--- src/rtl/fifo_cmd_reader_if.sv ---
// Signal bundle between the IDT7201-style FIFO pins, the command reader and the
// VGA timing/pixel logic. The reader connects through the slave modport.
interface fifo_cmd_reader_if;
  logic       fifo_ef;
  logic [7:0] fifo_d;
  logic       fifo_rd;
  logic       reg_we;
  logic [3:0] reg_addr;
  logic [7:0] reg_data;
  logic [3:0] fg_red;
  logic [3:0] fg_green;
  logic [3:0] fg_blue;
  logic       pix_valid;
  logic [7:0] pix_data;
  logic       pix_ready;

  modport slave (
    input  fifo_ef, fifo_d, pix_ready,
    output fifo_rd, reg_we, reg_addr, reg_data,
           fg_red, fg_green, fg_blue, pix_valid, pix_data
  );

  modport master (
    output fifo_ef, fifo_d, pix_ready,
    input  fifo_rd, reg_we, reg_addr, reg_data,
           fg_red, fg_green, fg_blue, pix_valid, pix_data
  );
endinterface

--- src/rtl/fifo_cmd_reader.sv ---
// Strobes -RD on the external FIFO with programmable low/high widths and decodes
// the byte stream into register writes, a foreground colour and pixel bytes.
module fifo_cmd_reader #(
  parameter int unsigned RD_LOW_CYCLES  = 8,
  parameter int unsigned RD_HIGH_CYCLES = 4
) (
  input  logic             clk,
  input  logic             disp_rst,
  fifo_cmd_reader_if.slave bus
);

  typedef enum logic [1:0] {RD_IDLE, RD_LOW, RD_HIGH} rd_state_e;
  typedef enum logic [2:0] {P_CMD, P_COL1, P_COL2, P_REGD, P_BURST} p_state_e;

  localparam logic [3:0] LOW_LAST  = 4'(RD_LOW_CYCLES - 1);
  // The IDLE cycle before the next strobe is the last of the -RD high cycles.
  localparam logic [3:0] HIGH_LAST = 4'(RD_HIGH_CYCLES - 2);

  logic       ef_s1_q, ef_s2_q;
  rd_state_e  rd_state_q, rd_state_d;
  logic [3:0] cnt_q, cnt_d;
  logic       fifo_rd_q, fifo_rd_d;
  p_state_e   p_state_q, p_state_d;
  logic [5:0] burst_cnt_q, burst_cnt_d;
  logic [3:0] hold_r_q, hold_r_d;
  logic [3:0] hold_g_q, hold_g_d;
  logic       reg_we_q, reg_we_d;
  logic [3:0] reg_addr_q, reg_addr_d;
  logic [7:0] reg_data_q, reg_data_d;
  logic [3:0] fg_red_q, fg_red_d;
  logic [3:0] fg_green_q, fg_green_d;
  logic [3:0] fg_blue_q, fg_blue_d;
  logic       pix_valid_q, pix_valid_d;
  logic [7:0] pix_data_q, pix_data_d;
  logic       capture;
  logic       stall;

  // NOTE: every variable gets its hold value first so no path leaves it unassigned
  // and no latch is inferred.
  always_comb begin
    rd_state_d  = rd_state_q;
    cnt_d       = cnt_q;
    fifo_rd_d   = fifo_rd_q;
    p_state_d   = p_state_q;
    burst_cnt_d = burst_cnt_q;
    hold_r_d    = hold_r_q;
    hold_g_d    = hold_g_q;
    reg_we_d    = 1'b0;
    reg_addr_d  = reg_addr_q;
    reg_data_d  = reg_data_q;
    fg_red_d    = fg_red_q;
    fg_green_d  = fg_green_q;
    fg_blue_d   = fg_blue_q;
    pix_valid_d = pix_valid_q;
    pix_data_d  = pix_data_q;
    capture     = 1'b0;
    stall       = pix_valid_q && !bus.pix_ready;

    if (pix_valid_q && bus.pix_ready) pix_valid_d = 1'b0;

    case (rd_state_q)
      RD_IDLE: begin
        if (ef_s2_q && !stall) begin
          rd_state_d = RD_LOW;
          cnt_d      = '0;
          fifo_rd_d  = 1'b0;
        end
      end
      RD_LOW: begin
        if (cnt_q == LOW_LAST) begin
          capture    = 1'b1;
          fifo_rd_d  = 1'b1;
          rd_state_d = RD_HIGH;
          cnt_d      = '0;
        end else begin
          cnt_d = cnt_q + 4'd1;
        end
      end
      RD_HIGH: begin
        if (cnt_q == HIGH_LAST) rd_state_d = RD_IDLE;
        else                    cnt_d      = cnt_q + 4'd1;
      end
      default: rd_state_d = RD_IDLE;
    endcase

    // The captured byte is decoded straight off the pins so its effect is
    // visible in the first RD_HIGH cycle.
    if (capture) begin
      case (p_state_q)
        P_CMD: begin
          case (bus.fifo_d[7:6])
            2'b00: p_state_d = P_CMD;
            2'b01: p_state_d = P_COL1;
            2'b10: begin
              reg_addr_d = bus.fifo_d[3:0];
              p_state_d  = P_REGD;
            end
            default: begin
              burst_cnt_d = bus.fifo_d[5:0];
              p_state_d   = P_BURST;
            end
          endcase
        end
        P_COL1: begin
          hold_r_d  = bus.fifo_d[7:4];
          hold_g_d  = bus.fifo_d[3:0];
          p_state_d = P_COL2;
        end
        P_COL2: begin
          fg_red_d   = hold_r_q;
          fg_green_d = hold_g_q;
          fg_blue_d  = bus.fifo_d[7:4];
          p_state_d  = P_CMD;
        end
        P_REGD: begin
          reg_data_d = bus.fifo_d;
          reg_we_d   = 1'b1;
          p_state_d  = P_CMD;
        end
        P_BURST: begin
          pix_data_d  = bus.fifo_d;
          pix_valid_d = 1'b1;
          if (burst_cnt_q == '0) p_state_d   = P_CMD;
          else                   burst_cnt_d = burst_cnt_q - 6'd1;
        end
        default: p_state_d = P_CMD;
      endcase
    end
  end

  // NOTE: state registers use non-blocking assignments so every flop samples the
  // pre-edge value of its neighbours; the reset here is synchronous, so it only
  // acts on a clock edge.
  always_ff @(posedge clk) begin
    if (!disp_rst) begin
      ef_s1_q     <= 1'b0;
      ef_s2_q     <= 1'b0;
      rd_state_q  <= RD_IDLE;
      cnt_q       <= '0;
      fifo_rd_q   <= 1'b1;
      p_state_q   <= P_CMD;
      burst_cnt_q <= '0;
      hold_r_q    <= '0;
      hold_g_q    <= '0;
      reg_we_q    <= 1'b0;
      reg_addr_q  <= '0;
      reg_data_q  <= '0;
      fg_red_q    <= '0;
      fg_green_q  <= '0;
      fg_blue_q   <= '0;
      pix_valid_q <= 1'b0;
      pix_data_q  <= '0;
    end else begin
      ef_s1_q     <= bus.fifo_ef;
      ef_s2_q     <= ef_s1_q;
      rd_state_q  <= rd_state_d;
      cnt_q       <= cnt_d;
      fifo_rd_q   <= fifo_rd_d;
      p_state_q   <= p_state_d;
      burst_cnt_q <= burst_cnt_d;
      hold_r_q    <= hold_r_d;
      hold_g_q    <= hold_g_d;
      reg_we_q    <= reg_we_d;
      reg_addr_q  <= reg_addr_d;
      reg_data_q  <= reg_data_d;
      fg_red_q    <= fg_red_d;
      fg_green_q  <= fg_green_d;
      fg_blue_q   <= fg_blue_d;
      pix_valid_q <= pix_valid_d;
      pix_data_q  <= pix_data_d;
    end
  end

  assign bus.fifo_rd   = fifo_rd_q;
  assign bus.reg_we    = reg_we_q;
  assign bus.reg_addr  = reg_addr_q;
  assign bus.reg_data  = reg_data_q;
  assign bus.fg_red    = fg_red_q;
  assign bus.fg_green  = fg_green_q;
  assign bus.fg_blue   = fg_blue_q;
  assign bus.pix_valid = pix_valid_q;
  assign bus.pix_data  = pix_data_q;

endmodule
--- src/flat_wrapper.sv ---
// flat-port wrapper written by rule: the top's interface ports become plain ports
module fifo_cmd_reader_flat 
#(
  parameter int unsigned RD_LOW_CYCLES  = 8,
  parameter int unsigned RD_HIGH_CYCLES = 4
)
  (clk, disp_rst, bus_fifo_ef, bus_fifo_d, bus_pix_ready, bus_fifo_rd, bus_reg_we, bus_reg_addr, bus_reg_data, bus_fg_red, bus_fg_green, bus_fg_blue, bus_pix_valid, bus_pix_data);
  fifo_cmd_reader_if bus_i ();
  input  logic clk;
  input  logic disp_rst;
  input wire logic [$bits(bus_i.fifo_ef)-1:0] bus_fifo_ef;
  input wire logic [$bits(bus_i.fifo_d)-1:0] bus_fifo_d;
  input wire logic [$bits(bus_i.pix_ready)-1:0] bus_pix_ready;
  output wire logic [$bits(bus_i.fifo_rd)-1:0] bus_fifo_rd;
  output wire logic [$bits(bus_i.reg_we)-1:0] bus_reg_we;
  output wire logic [$bits(bus_i.reg_addr)-1:0] bus_reg_addr;
  output wire logic [$bits(bus_i.reg_data)-1:0] bus_reg_data;
  output wire logic [$bits(bus_i.fg_red)-1:0] bus_fg_red;
  output wire logic [$bits(bus_i.fg_green)-1:0] bus_fg_green;
  output wire logic [$bits(bus_i.fg_blue)-1:0] bus_fg_blue;
  output wire logic [$bits(bus_i.pix_valid)-1:0] bus_pix_valid;
  output wire logic [$bits(bus_i.pix_data)-1:0] bus_pix_data;
  assign bus_i.fifo_ef = bus_fifo_ef;
  assign bus_i.fifo_d = bus_fifo_d;
  assign bus_i.pix_ready = bus_pix_ready;
  assign bus_fifo_rd = bus_i.fifo_rd;
  assign bus_reg_we = bus_i.reg_we;
  assign bus_reg_addr = bus_i.reg_addr;
  assign bus_reg_data = bus_i.reg_data;
  assign bus_fg_red = bus_i.fg_red;
  assign bus_fg_green = bus_i.fg_green;
  assign bus_fg_blue = bus_i.fg_blue;
  assign bus_pix_valid = bus_i.pix_valid;
  assign bus_pix_data = bus_i.pix_data;
  fifo_cmd_reader #(.RD_LOW_CYCLES(RD_LOW_CYCLES), .RD_HIGH_CYCLES(RD_HIGH_CYCLES)) u_core (.clk(clk), .disp_rst(disp_rst), .bus(bus_i));
endmodule
--- config.mk ---
export PLATFORM = ihp-sg13g2
export DESIGN_NAME = fifo_cmd_reader_flat
export DESIGN_NICKNAME = d
export VERILOG_FILES = /design/src/rtl/fifo_cmd_reader_if.sv /design/src/rtl/fifo_cmd_reader.sv /design/src/flat_wrapper.sv
export SDC_FILE = /design/constraint.sdc
export NUM_CORES = 1
export LEC_CHECK = 0
export ABC_CLOCK_PERIOD_IN_PS = 2800
export BUFFER_PORTS_ARGS = -buffer_cell sg13g2_buf_2
export CORE_MARGIN = 30
export CORE_UTILIZATION = 31
export CTS_BUF_LIST = sg13g2_buf_8
export CTS_CLUSTER_DIAMETER = 120
export DETAILED_ROUTE_END_ITERATION = 6
export SLEW_MARGIN = 20
export SYNTH_ARGS = -nofsm -noshare
export SYNTH_HDL_FRONTEND = slang
export SYNTH_SLANG_ARGS = --single-unit
export TNS_END_PERCENT = 10
--- constraint.sdc ---
create_clock -name clk -period 2.8 [get_ports clk]
set_clock_uncertainty 0.2 [all_clocks]
set_input_delay 0.56 -clock clk [delete_from_list [all_inputs] [get_ports clk]]
set_output_delay 0.56 -clock clk [all_outputs]
set_load 0.1 [all_outputs]
-- Yosys cells after proc, flatten, opt, wreduce, memory -nomap -nowiden
Index checks and enable logic that the tools add are counted.
- add/subtract/negate cells: 2
- equal/unequal tests: 17
- mux-type cells: 23
- reduce and logical (&&, ||, !) cells: 24
- operator list (operator ; number):
    one-hot mux 3 bit (3 select lines) ; 2
    2-to-1 mux 4 bit ; 3
    2-to-1 mux 6 bit ; 2
    one-hot mux 4 bit (3 select lines) ; 1
    one-hot mux 6 bit (2 select lines) ; 1
    AND reduction 2 bit ; 6
    AND reduction 3 bit ; 4
    2-to-1 mux 1 bit ; 8
    != test 2 x 1 -> 1 bit (second input constant) ; 4
    == test 3 x 2 -> 1 bit (second input constant) ; 2
    zero test 6 bit ; 1
    2-to-1 mux 2 bit ; 3
    != test 2 bit (second input constant) ; 3
    one-hot mux 2 bit (3 select lines) ; 1
    subtractor 6 x 1 -> 6 bit (second input constant) ; 1
    adder 4 x 1 -> 4 bit (second input constant) ; 1
    == test 2 x 1 -> 1 bit (second input constant) ; 2
    == test 2 bit (second input constant) ; 2
    == test 4 x 2 -> 1 bit (second input constant) ; 1
    == test 4 x 3 -> 1 bit (second input constant) ; 1
    zero test 2 bit ; 2
    AND reduction 4 bit ; 1
    nonzero test 2 bit ; 2
    == test 3 x 1 -> 1 bit (second input constant) ; 1
    8 further kinds ; 11
- register bits: 60
- input bits: 12
- word-level logic and storage cells: 83

-- Longest topological paths before layout
Gate-level depths: netlist of the first run.
- word-level depth: 6
- gate-level depth with buffers: 9
- depth with buffers taken out: 5

-- Least setup slack after synthesis of the first run
Ideal clock, no wire load.
- path type: reg-to-reg
- from: reg u_core.cnt_q[0]
- to: reg u_core.fg_blue_q[1], in the netlist u_core.bus.fg_blue[1]
- library setup time: 0.117 ns
- arrival: 1.107 ns
- data required time: 2.483 ns
- slack: 1.376 ns
- stages on the path, launching flop included: 10
- path buffers: 4
- path through: dfrbpq_1 -> buf_8 -> nand3_1 -> buf_4 -> nor4_2 -> nand3b_1 -> buf_4 -> buf_16 -> mux2_1 -> and2_1
- cells in the longest elaborated chain, start to end: 4
- RTL lines (what ; RTL line ; text):
    start: declaration ; fifo_cmd_reader.sv:21 ; logic [3:0] cnt_q, cnt_d;
    start signal: assignment ; fifo_cmd_reader.sv:157 ; cnt_q <= cnt_d;
    == test 4 x 3 -> 1 bit ; fifo_cmd_reader.sv:70 ; if (cnt_q == LOW_LAST) begin
    2-to-1 mux 1 bit ; fifo_cmd_reader.sv:70 ;
    2-to-1 mux 1 bit ; fifo_cmd_reader.sv:61 ; case (rd_state_q)
    AND reduction 2 bit (no source line) ; n/a ;
    end signal: assignment ; fifo_cmd_reader.sv:168 ; fg_blue_q <= fg_blue_d;
    end: declaration ; fifo_cmd_reader.sv:32 ; logic [3:0] fg_blue_q, fg_blue_d;
No other way between the ends.
A chain may end at the register's enable or synchronous reset.

-- Worst setup path in the final report of the first run
Ends and elaborated chain as after synthesis.

==> results of run 1 <==
==> cell usage in the layout (no fill, tap or decap), types with 7 or more instances in the layout <==
master / count
a21oi_1: 19
and2_1: 32
mux2_1: 32
nor2b_1: 7
buf_8: 17
dfrbpq_1: 60
nand2b_1: 8
inv_1: 11
buf_1: 21
o21ai_1: 17
nand3_1: 17
nand2_1: 22
buf_2: 46
nor2_1: 13
tiehi: 60
==> worst reg2reg max path: cells and delay by family, from the launching register on <==
family,cells,stage delay (ns)
AND/OR/NAND/NOR,4,0.93
flip-flops,1,0.26
buffers and inverters,1,0.25
multiplexers,1,0.17
==> power breakdown <==
group,internal (mW),switching [mW],total [mW]
Sequential,1.17,0.00257,1.17
Clock,0.444,0.251,0.696
Combinational,0.0162,0.0408,0.0570
Total,1.63,0.295,1.92
==> per-stage QoR <==
stage               std cells  setup slack, ns  area [um^2]  total power [mW]  utilization, %
floorplan                 350             1.38         5830              1.21               -
global placement          396            0.932         6160              1.23            36.5
detailed placement        396            0.861         6160              1.23            36.5
CTS                       417            0.853         6590              1.94            39.0
global route              417            0.718         6590              1.98            39.0
finish                    417            0.868         6590              1.92            39.0
==> layout make-up <==
| cell class | instances | area share (%) |
|---|---|---|
| Sequential cell | 60 | 44.6 |
| Multi-Input combinational cell | 202 | 33.1 |
| Timing Repair Buffer | 67 | 8.65 |
| Tie cell | 60 | 6.61 |
| Clock buffer | 17 | 6.09 |
| Inverter | 7 | 0.579 |
| Clock inverter | 4 | 0.331 |
==> registers in the layout, summed over array words and instances (netlist names) <==
signal and count:
u_core.bus.fg_red 4, u_core.hold_r_q 4, u_core.bus.fifo_rd 1, u_core.ef_s2_q 1, u_core.ef_s1_q 1, u_core.hold_g_q 4
u_core.bus.reg_addr 4, u_core.burst_cnt_q 6, u_core.bus.reg_data 8, u_core.p_state_q 3, u_core.bus.reg_we 1, u_core.bus.fg_blue 4
u_core.bus.pix_valid 1, u_core.bus.pix_data 8, u_core.bus.fg_green 4, u_core.cnt_q 4, u_core.rd_state_q 2
==> kinds of logic after synthesis <==
logic type | share of synthesized area (%)
multiplexers | 10.8
XOR/XNOR | 0.538
other | 0.134
buffers and inverters | 5.04
flip-flops | 54.4
AO/OA/AOI/OAI | 7.86
AND/OR/NAND/NOR | 21.2
==> metal layers <==
| metal | track usage (%) | up-vias | part of all wire [%] |
|---|---|---|---|
| Metal5 | 0 | - | 0 |
| Metal4 | 0 | 0 | 2.0 |
| Metal3 | 6.68 | 52 | 45 |
| Metal2 | 9.74 | 1017 | 53 |
| Metal1 | - | 1245 | - |
==> path summary, 6_finish.rpt <==
check        cells past startpoint  slack, ns                          from                            endpoint
max                              6       0.87  u_core.cnt_q[0]$_SDFFE_PN0P_  u_core.bus.fg_blue[1]$_SDFFE_PN0P_
min                              1       0.07     u_core.ef_s1_q$_SDFF_PN0_           u_core.ef_s2_q$_SDFF_PN0_
max reg2reg                      6       0.87  u_core.cnt_q[0]$_SDFFE_PN0P_  u_core.bus.fg_blue[1]$_SDFFE_PN0P_
min reg2reg                      1       0.07     u_core.ef_s1_q$_SDFF_PN0_           u_core.ef_s2_q$_SDFF_PN0_
==> flow_summary.yaml, run 1 <==
drt:
  drt_pass1_iterations: 4
  drt-metal2-wl_mm: 5.48
  routed-wl-metal3_mm: 4.73
  drc: 0
  drt-total-wl_mm: 10.4
  dr_total_vias: 2314
  detail_route.wl_per_cell_um: 25.0
  ant_nets: 0
  wl_metal4_um: 206
  drt_iter0_drc: 102
  vias_per_cell: 5.55
cts:
  numClockSinks: 60
  cts_resized: 0
  clk_pin_slew_ns: 0.03
  clockBufferDepth: 2
  cts_setup_buffers: 0
  clock-root-buffer: "buf_8"
  cts_made_buffers: 17
  cts_hold_buf: 0
  htreeDepth: 4
  tritoncts: "built"
  clock_latency_ns: 0.23
timing:
  fmax_ghz: 0.518
  period_share_pct: 69.0
  rsz0062_at_grt: "no"
  drv_fanout: 1
  setup_viol: 0
  slew_headroom_pct: 83.0
  whs_ns: 0.0670
  fin_setup_tns_ns: 0
  final_max_slew_viol_count: 0
  period_minus_slack_ns: 1.93
  worstMarginPinSlew_ns: 0.426
  hold_viol: 0
setup_path:
  start_kind: "flop"
  cp_num_buf_inv: 1
  crit_required_ns: 2.71
  crit_type: "reg2reg"
  arrival_ns: 1.84
  endpoint_kind: "flop"
  crit_family: "simple AND/OR/NAND/NOR gates"
  crit_chain: "nand3_1, nor4_2, nand3b_1, buf_1, mux2_1, and2_1"
  max_stage_delay_ns: 0.39
  critPathMaxFanout: 8
  crit_slowest_cell: "nand3b_1"
synth:
  synth_most_common_cell: "dfrbpq_1"
  ys_dominant_reg_cell: "dfrbpq_1"
  synth_area_per_cell_um2: 18.6
  synth_top_area_cell: "dfrbpq_1"
  synth_cell_types: 31
  syn_inst: 291
  netlist_area_mm2: 0.00540
  synth_seq_cells: 60
  synthTopCellsByArea: "dfrbpq_1 (54%), mux2_1 (11%), and2_1 (5.4%)"
  synth_warnings: 1
  yosysSeqAreaShare_pct: 54.4
  synthTopCellsByCount: "dfrbpq_1 (60), and2_1 (32), mux2_1 (32)"
  netlist.area_leader.share_pct: 54.4
die:
  core_mm2: 0.0169
  nWellTaps: 0
  die_w_um: 192
  start_util_pct: 31.9
  dieArea_mm2: 0.0369
  ios: 47
  die_y_um: 192
  rows: 34
global_routing:
  first_global_vias: 2417
  grtUsageTotal_pct: 4.03
  grt_start_max_net_pins: 17
  grt_pass1_wl_mm: 16.2
  grt_overflow: 0
  antenna_found_initial: 0
placement:
  place_congestion: 0.494
  hpwl_mm: 8.07
  io_buffers: 46
layout:
  n_fill_cell: 1071
  layout.nets: 427
  area_delta_synth_final_pct: 22.0
  multi_input_area_mm2: 0.00218
  diodes: 0
  seq_area_mm2: 0.00294
  drive_gt1_share_pct: 15.8
job:
  cap_viol_max_count: 0
status:
  violations: "fanout limit"
  status: "complete, but fails checks"
pwr:
  p_leak_nw: 674
  vdd_drop_max_mv: 2.55
  p_per_area_mw_per_mm2: 292
hold_path:
  hp-class: "reg2reg"
Power figures use the tool's default switching activity.
==> run 2, diff against run 1 <==
--- a/config.mk
+++ b/config.mk
@@ -5,7 +5,7 @@
 export SDC_FILE = /design/constraint.sdc
 export NUM_CORES = 1
 export LEC_CHECK = 0
-export ABC_CLOCK_PERIOD_IN_PS = 2800
+export ABC_CLOCK_PERIOD_IN_PS = 1800
 export BUFFER_PORTS_ARGS = -buffer_cell sg13g2_buf_2
 export CORE_MARGIN = 30
 export CORE_UTILIZATION = 31
==> constraint.sdc (replaced) <==
create_clock -name clk -period 1.8 [get_ports clk]
set_clock_uncertainty 0.2 [all_clocks]
set_input_delay 0.36 -clock clk [delete_from_list [all_inputs] [get_ports clk]]
set_output_delay 0.36 -clock clk [all_outputs]
set_load 0.1 [all_outputs]
==> run 2 against run 1 <==
Compared with the run above:
- the run still ends with fanout limit unresolved
- first-iteration DRC count increased by 7.8%
- sequential share of layout area decreased by 0.45 points
- via count decreased by 1.3%
- power increased by 55%
- combinational power increased by 58%
- design area increased by 1.0%
- register-to-register slack got worse by 0.67 ns
- fmax increased by 20%
- flip-flop and latch count unchanged
- critical path type unchanged
- highest routed layer unchanged
==> flow_summary.yaml, run 2 (synthesized netlist as in run 1, its figures left out) <==
setup_path:
  crit_slowest_cell: "dfrbpq_1"
  crit_required_ns: 1.71
  ff2ff_path_depth: 6
  r2r_slack_ns: 0.19
  critPathMaxFanout: 8
  crit_type: "reg2reg"
  r2r_start: "u_core.cnt_q[0]$_SDFFE_PN0P_"
  arrival_ns: 1.51
  r2r-end: "u_core.bus.fg_green[2]$_SDFFE_PN0P_"
  start_kind: "flop"
  endpoint_kind: "flop"
  crit_chain: "nand3_1, nor4_2, nand3b_1, buf_1, mux2_1, and2_1"
  max_stage_delay_ns: 0.26
drt:
  ant_nets: 0
  drt-total-wl_mm: 10.5
  dr_total_vias: 2283
  drt_pass1_iterations: 4
  drc: 0
  drt_iter0_drc: 110
  vias_per_cell: 5.36
  detail_route.wl_per_cell_um: 24.6
die:
  start_util_pct: 31.9
  die_y_um: 192
  rows: 34
  core_mm2: 0.0169
  dieArea_mm2: 0.0369
  die_w_um: 192
  nWellTaps: 0
  ios: 47
cts:
  cts_hold_buf: 0
  clock-root-buffer: "buf_8"
  cts_resized: 0
  clk_pin_slew_ns: 0.03
  tritoncts: "built"
  cts_setup_buffers: 0
  clock_latency_ns: 0.22
  clockBufferDepth: 2
  htreeDepth: 4
  numClockSinks: 60
  cts_made_buffers: 17
pwr:
  swShare_pct: 15.1
  p_int_mw: 2.53
  p_per_area_mw_per_mm2: 448
  vdd_drop_max_mv: 4.86
  p_seq_share_pct: 60.9
  p_leak_nw: 670
  power_frac_clock_pct: 36.0
  comb_power_share_pct: 3.0
  switchingPower_mw: 0.451
global_routing:
  antenna_found_initial: 0
  grt_pass1_wl_mm: 16.1
  grt_overflow: 0
  grtUsageTotal_pct: 4.00
  first_global_vias: 2401
  grt_start_max_net_pins: 17
timing:
  final_max_slew_viol_count: 0
  worst_slack_ns: 0.195
  worstMarginPinSlew_ns: 0.243
  fin_setup_tns_ns: 0
  period_share_pct: 89.2
  rsz0062_at_grt: "no"
  slew_headroom_pct: 90.3
  fmax_ghz: 0.623
  hold_viol: 0
  setup_viol: 0
  drv_fanout: 1
  period_minus_slack_ns: 1.61
layout:
  diodes: 0
  layout.nets: 436
  area_delta_synth_final_pct: 23.2
  drive_gt1_share_pct: 15.7
  final_cell_mix: "dfrbpq_1 (60), tiehi (60), buf_2 (47)"
hold_path:
  min_from: "u_core.ef_s1_q$_SDFF_PN0_"
  whs_endpoint: "u_core.ef_s2_q$_SDFF_PN0_"
  hold_depth: 1
  hp-class: "reg2reg"
placement:
  pre_cts_slack_ns: 0.211
  hpwl_mm: 8.17
  io_buffers: 46
  place_congestion: 0.495
job:
  cap_viol_max_count: 0
status:
  violations: "fanout limit"
  status: "complete, but fails checks"
[run 2: per-layer routing]
layer / global-route usage [%] / routed length [um] / vias to the layer above / part of all wire, %
Metal1: - / - / 1257 / -
Metal2: 9.87 / 5710 / 988 / 54
Metal3: 6.50 / 4580 / 38 / 44
Metal4: 0 / 204 / 0 / 1.9
Metal5: 0 / 0 / - / 0
[run 2: how the worst max path moves through the flow]
stage	from	to	slack (ns)	depth (start not counted)
after global routing	u_core.cnt_q[0]$_SDFFE_PN0P_	u_core.bus.fg_green[1]$_SDFFE_PN0P_	0.1	6
after CTS	u_core.cnt_q[0]$_SDFFE_PN0P_	u_core.bus.fg_green[2]$_SDFFE_PN0P_	0.20	6
after detailed placement	u_core.cnt_q[0]$_SDFFE_PN0P_	u_core.bus.fg_green[2]$_SDFFE_PN0P_	0.21	6
after floorplan	u_core.cnt_q[0]$_SDFFE_PN0P_	u_core.bus.fg_blue[1]$_SDFFE_PN0P_	0.38	9
after global placement	u_core.cnt_q[0]$_SDFFE_PN0P_	u_core.bus.fg_green[1]$_SDFFE_PN0P_	0.27	6
final	u_core.cnt_q[0]$_SDFFE_PN0P_	u_core.bus.fg_green[2]$_SDFFE_PN0P_	0.19	6
[run 2: critical path, delay by kind of cell, from the launching register on]
kind	cells	cell delay (ns)
muxes	1	0.17
and+or+nand+nor	4	0.67
buffers and inverters	1	0.19
DFF	1	0.26
[run 2: cell type report]
type | instances | area [um^2]
multi-input combinational | 202 | 2180
tie | 60 | 435
fill | 1067 | 10200
clock inverter | 4 | 21.8
clock buffer | 17 | 401
timing repair buffer | 76 | 637
sequential | 60 | 2940
inverter | 7 | 38.1
[run 2: power by group through the flow]
stage	Sequential, mW	Combinational (mW)	Clock (mW)
after CTS	1.82	0.0891	1.10
after floorplan	1.84	0.0508	0
after global placement	1.83	0.0881	0
after detailed placement	1.83	0.0888	0
after global routing	1.82	0.101	1.15
final	1.82	0.0903	1.07
[run 2: metrics by stage]
stage          std cells  util [%]  power (mW)  hold slack, ns  instance area (um^2)
6_report             426      39.4        2.98          0.0719                  6650
3_3_place_gp         405      36.9        1.92          0.0656                  6230
2_1_floorplan        350         -        1.89          0.0490                  5830
5_1_grt              426      39.4        3.07          0.0640                  6650
3_5_place_dp         405      36.9        1.92          0.0598                  6230
4_1_cts              426      39.4        3.00          0.0754                  6650
==> run 3, diff against run 2 <==
--- a/config.mk
+++ b/config.mk
@@ -12,6 +12,7 @@
 export CTS_BUF_LIST = sg13g2_buf_8
 export CTS_CLUSTER_DIAMETER = 120
 export DETAILED_ROUTE_END_ITERATION = 6
+export MAX_ROUTING_LAYER = Metal4
 export SLEW_MARGIN = 20
 export SYNTH_ARGS = -nofsm -noshare
 export SYNTH_HDL_FRONTEND = slang
==> run 3 against run 2 <==
Compared with the run above:
- the run still ends with fanout limit unresolved
- critical path depth unchanged
- setup slack worse by 0.0028 ns
- cell count did not move
- combinational power hardly changed
- hold slack about the same
- clock-buffer cell count stayed put
- wire length barely moved
- via count increased by 0.22%
- critical path type unchanged
- highest routed layer unchanged
==> flow_summary.yaml, run 3 (synthesized netlist as in run 1, its figures left out) <==
layout:
  area_delta_synth_final_pct: 23.2
  layout.nets: 436
  diodes: 0
  n_fill_cell: 1067
  seq_area_mm2: 0.00294
  final_area_mm2: 0.00665
  final_cell_mix: "dfrbpq_1 (60), tiehi (60), buf_2 (47)"
  multi_input_area_mm2: 0.00218
  drive_gt1_share_pct: 15.7
die:
  die_w_um: 192
  ios: 47
  die_y_um: 192
  nWellTaps: 0
  core_mm2: 0.0169
  dieArea_mm2: 0.0369
  rows: 34
  start_util_pct: 31.9
drt:
  detail_route.wl_per_cell_um: 24.6
  drt_pass1_iterations: 4
  drt_iter0_drc: 119
  dr_total_vias: 2288
  drc: 0
  drt-total-wl_mm: 10.5
  ant_nets: 0
  vias_per_cell: 5.37
cts:
  numClockSinks: 60
  clock_latency_ns: 0.23
  clockBufferDepth: 2
  cts_resized: 0
  clock-root-buffer: "buf_8"
  htreeDepth: 4
  clk_pin_slew_ns: 0.03
  cts_hold_buf: 0
  cts_setup_buffers: 0
  tritoncts: "built"
  cts_made_buffers: 17
placement:
  io_buffers: 46
  hpwl_mm: 8.17
  place_congestion: 0.611
  pre_cts_slack_ns: 0.211
  placed_area_mm2: 0.00623
timing:
  final_max_slew_viol_count: 0
  slew_headroom_pct: 90.1
  worst_slack_ns: 0.192
  period_share_pct: 89.3
  period_minus_slack_ns: 1.61
  drv_fanout: 1
  whs_ns: 0.0723
  hold_viol: 0
  fmax_ghz: 0.622
  rsz0062_at_grt: "no"
  setup_viol: 0
  worstMarginPinSlew_ns: 0.248
  fin_setup_tns_ns: 0
global_routing:
  grt_overflow: 0
  grtUsageTotal_pct: 5.56
  grt_pass1_wl_mm: 16.1
  grt_start_max_net_pins: 17
  first_global_vias: 2422
  antenna_found_initial: 0
pwr:
  vdd_drop_max_mv: 4.85
  p_total_mw: 2.98
  p_leak_nw: 670
  p_per_area_mw_per_mm2: 448
setup_path:
  start_kind: "flop"
  endpoint_kind: "flop"
  arrival_ns: 1.52
  critPathMaxFanout: 8
  crit_type: "reg2reg"
  crit_required_ns: 1.71
job:
  cap_viol_max_count: 0
status:
  violations: "fanout limit"
  status: "complete, but fails checks"
hold_path:
  hp-class: "reg2reg"
-- run 3: cell counts in the layout (fill, tap and decap cells not counted) --
No cell type changed its count.
-- run 3: worst max-delay path: stages (launching register included) --
cell      delay (ns)
dfrbpq_1        0.26
nand3_1         0.19
nor4_2          0.24
nand3b_1        0.16
buf_1           0.19
mux2_1          0.17
and2_1          0.08
-- run 3: path summary, 6_finish.rpt --
path	from	slack, ns	cells after the start	endpoint
worst max-delay path	u_core.cnt_q[0]$_SDFFE_PN0P_	0.19	6	u_core.bus.fg_green[2]$_SDFFE_PN0P_
worst min-delay path	u_core.ef_s1_q$_SDFF_PN0_	0.07	1	u_core.ef_s2_q$_SDFF_PN0_
worst max register to register	u_core.cnt_q[0]$_SDFFE_PN0P_	0.19	6	u_core.bus.fg_green[2]$_SDFFE_PN0P_
worst min register to register	u_core.ef_s1_q$_SDFF_PN0_	0.07	1	u_core.ef_s2_q$_SDFF_PN0_
-- run 3: per-layer routing --
layer   share of wire (%)  track usage [%]  up-vias  wire length (um)
Metal5                  0                -        -                 0
Metal4                1.8                0        0               193
Metal1                  -                -     1258                 -
Metal3                 44             6.49       36              4580
Metal2                 54             9.93      994              5720
-- run 3: through the flow --
step | instances | utilization [%]
after global placement | 405 | 36.9
after floorplan | 350 | -
final | 426 | 39.4
after global routing | 426 | 39.4
after CTS | 426 | 39.4
after detailed placement | 405 | 36.9
-- run 3: power by group --
| group | switching (mW) | total, mW | internal, mW |
|---|---|---|---|
| clock | 0.385 | 1.08 | 0.691 |
| sequential | 0.00445 | 1.82 | 1.81 |
| combinational | 0.0638 | 0.0902 | 0.0263 |
| total | 0.453 | 2.98 | 2.53 |
-- run 3: area by class of cell --
| class | count | area share [%] |
|---|---|---|
| clock buffer | 17 | 6.03 |
| timing repair buffer | 76 | 9.57 |
| tie | 60 | 6.54 |
| clock inverter | 4 | 0.327 |
| inverter | 7 | 0.573 |
| multi-input combinational | 202 | 32.8 |
| sequential | 60 | 44.2 |
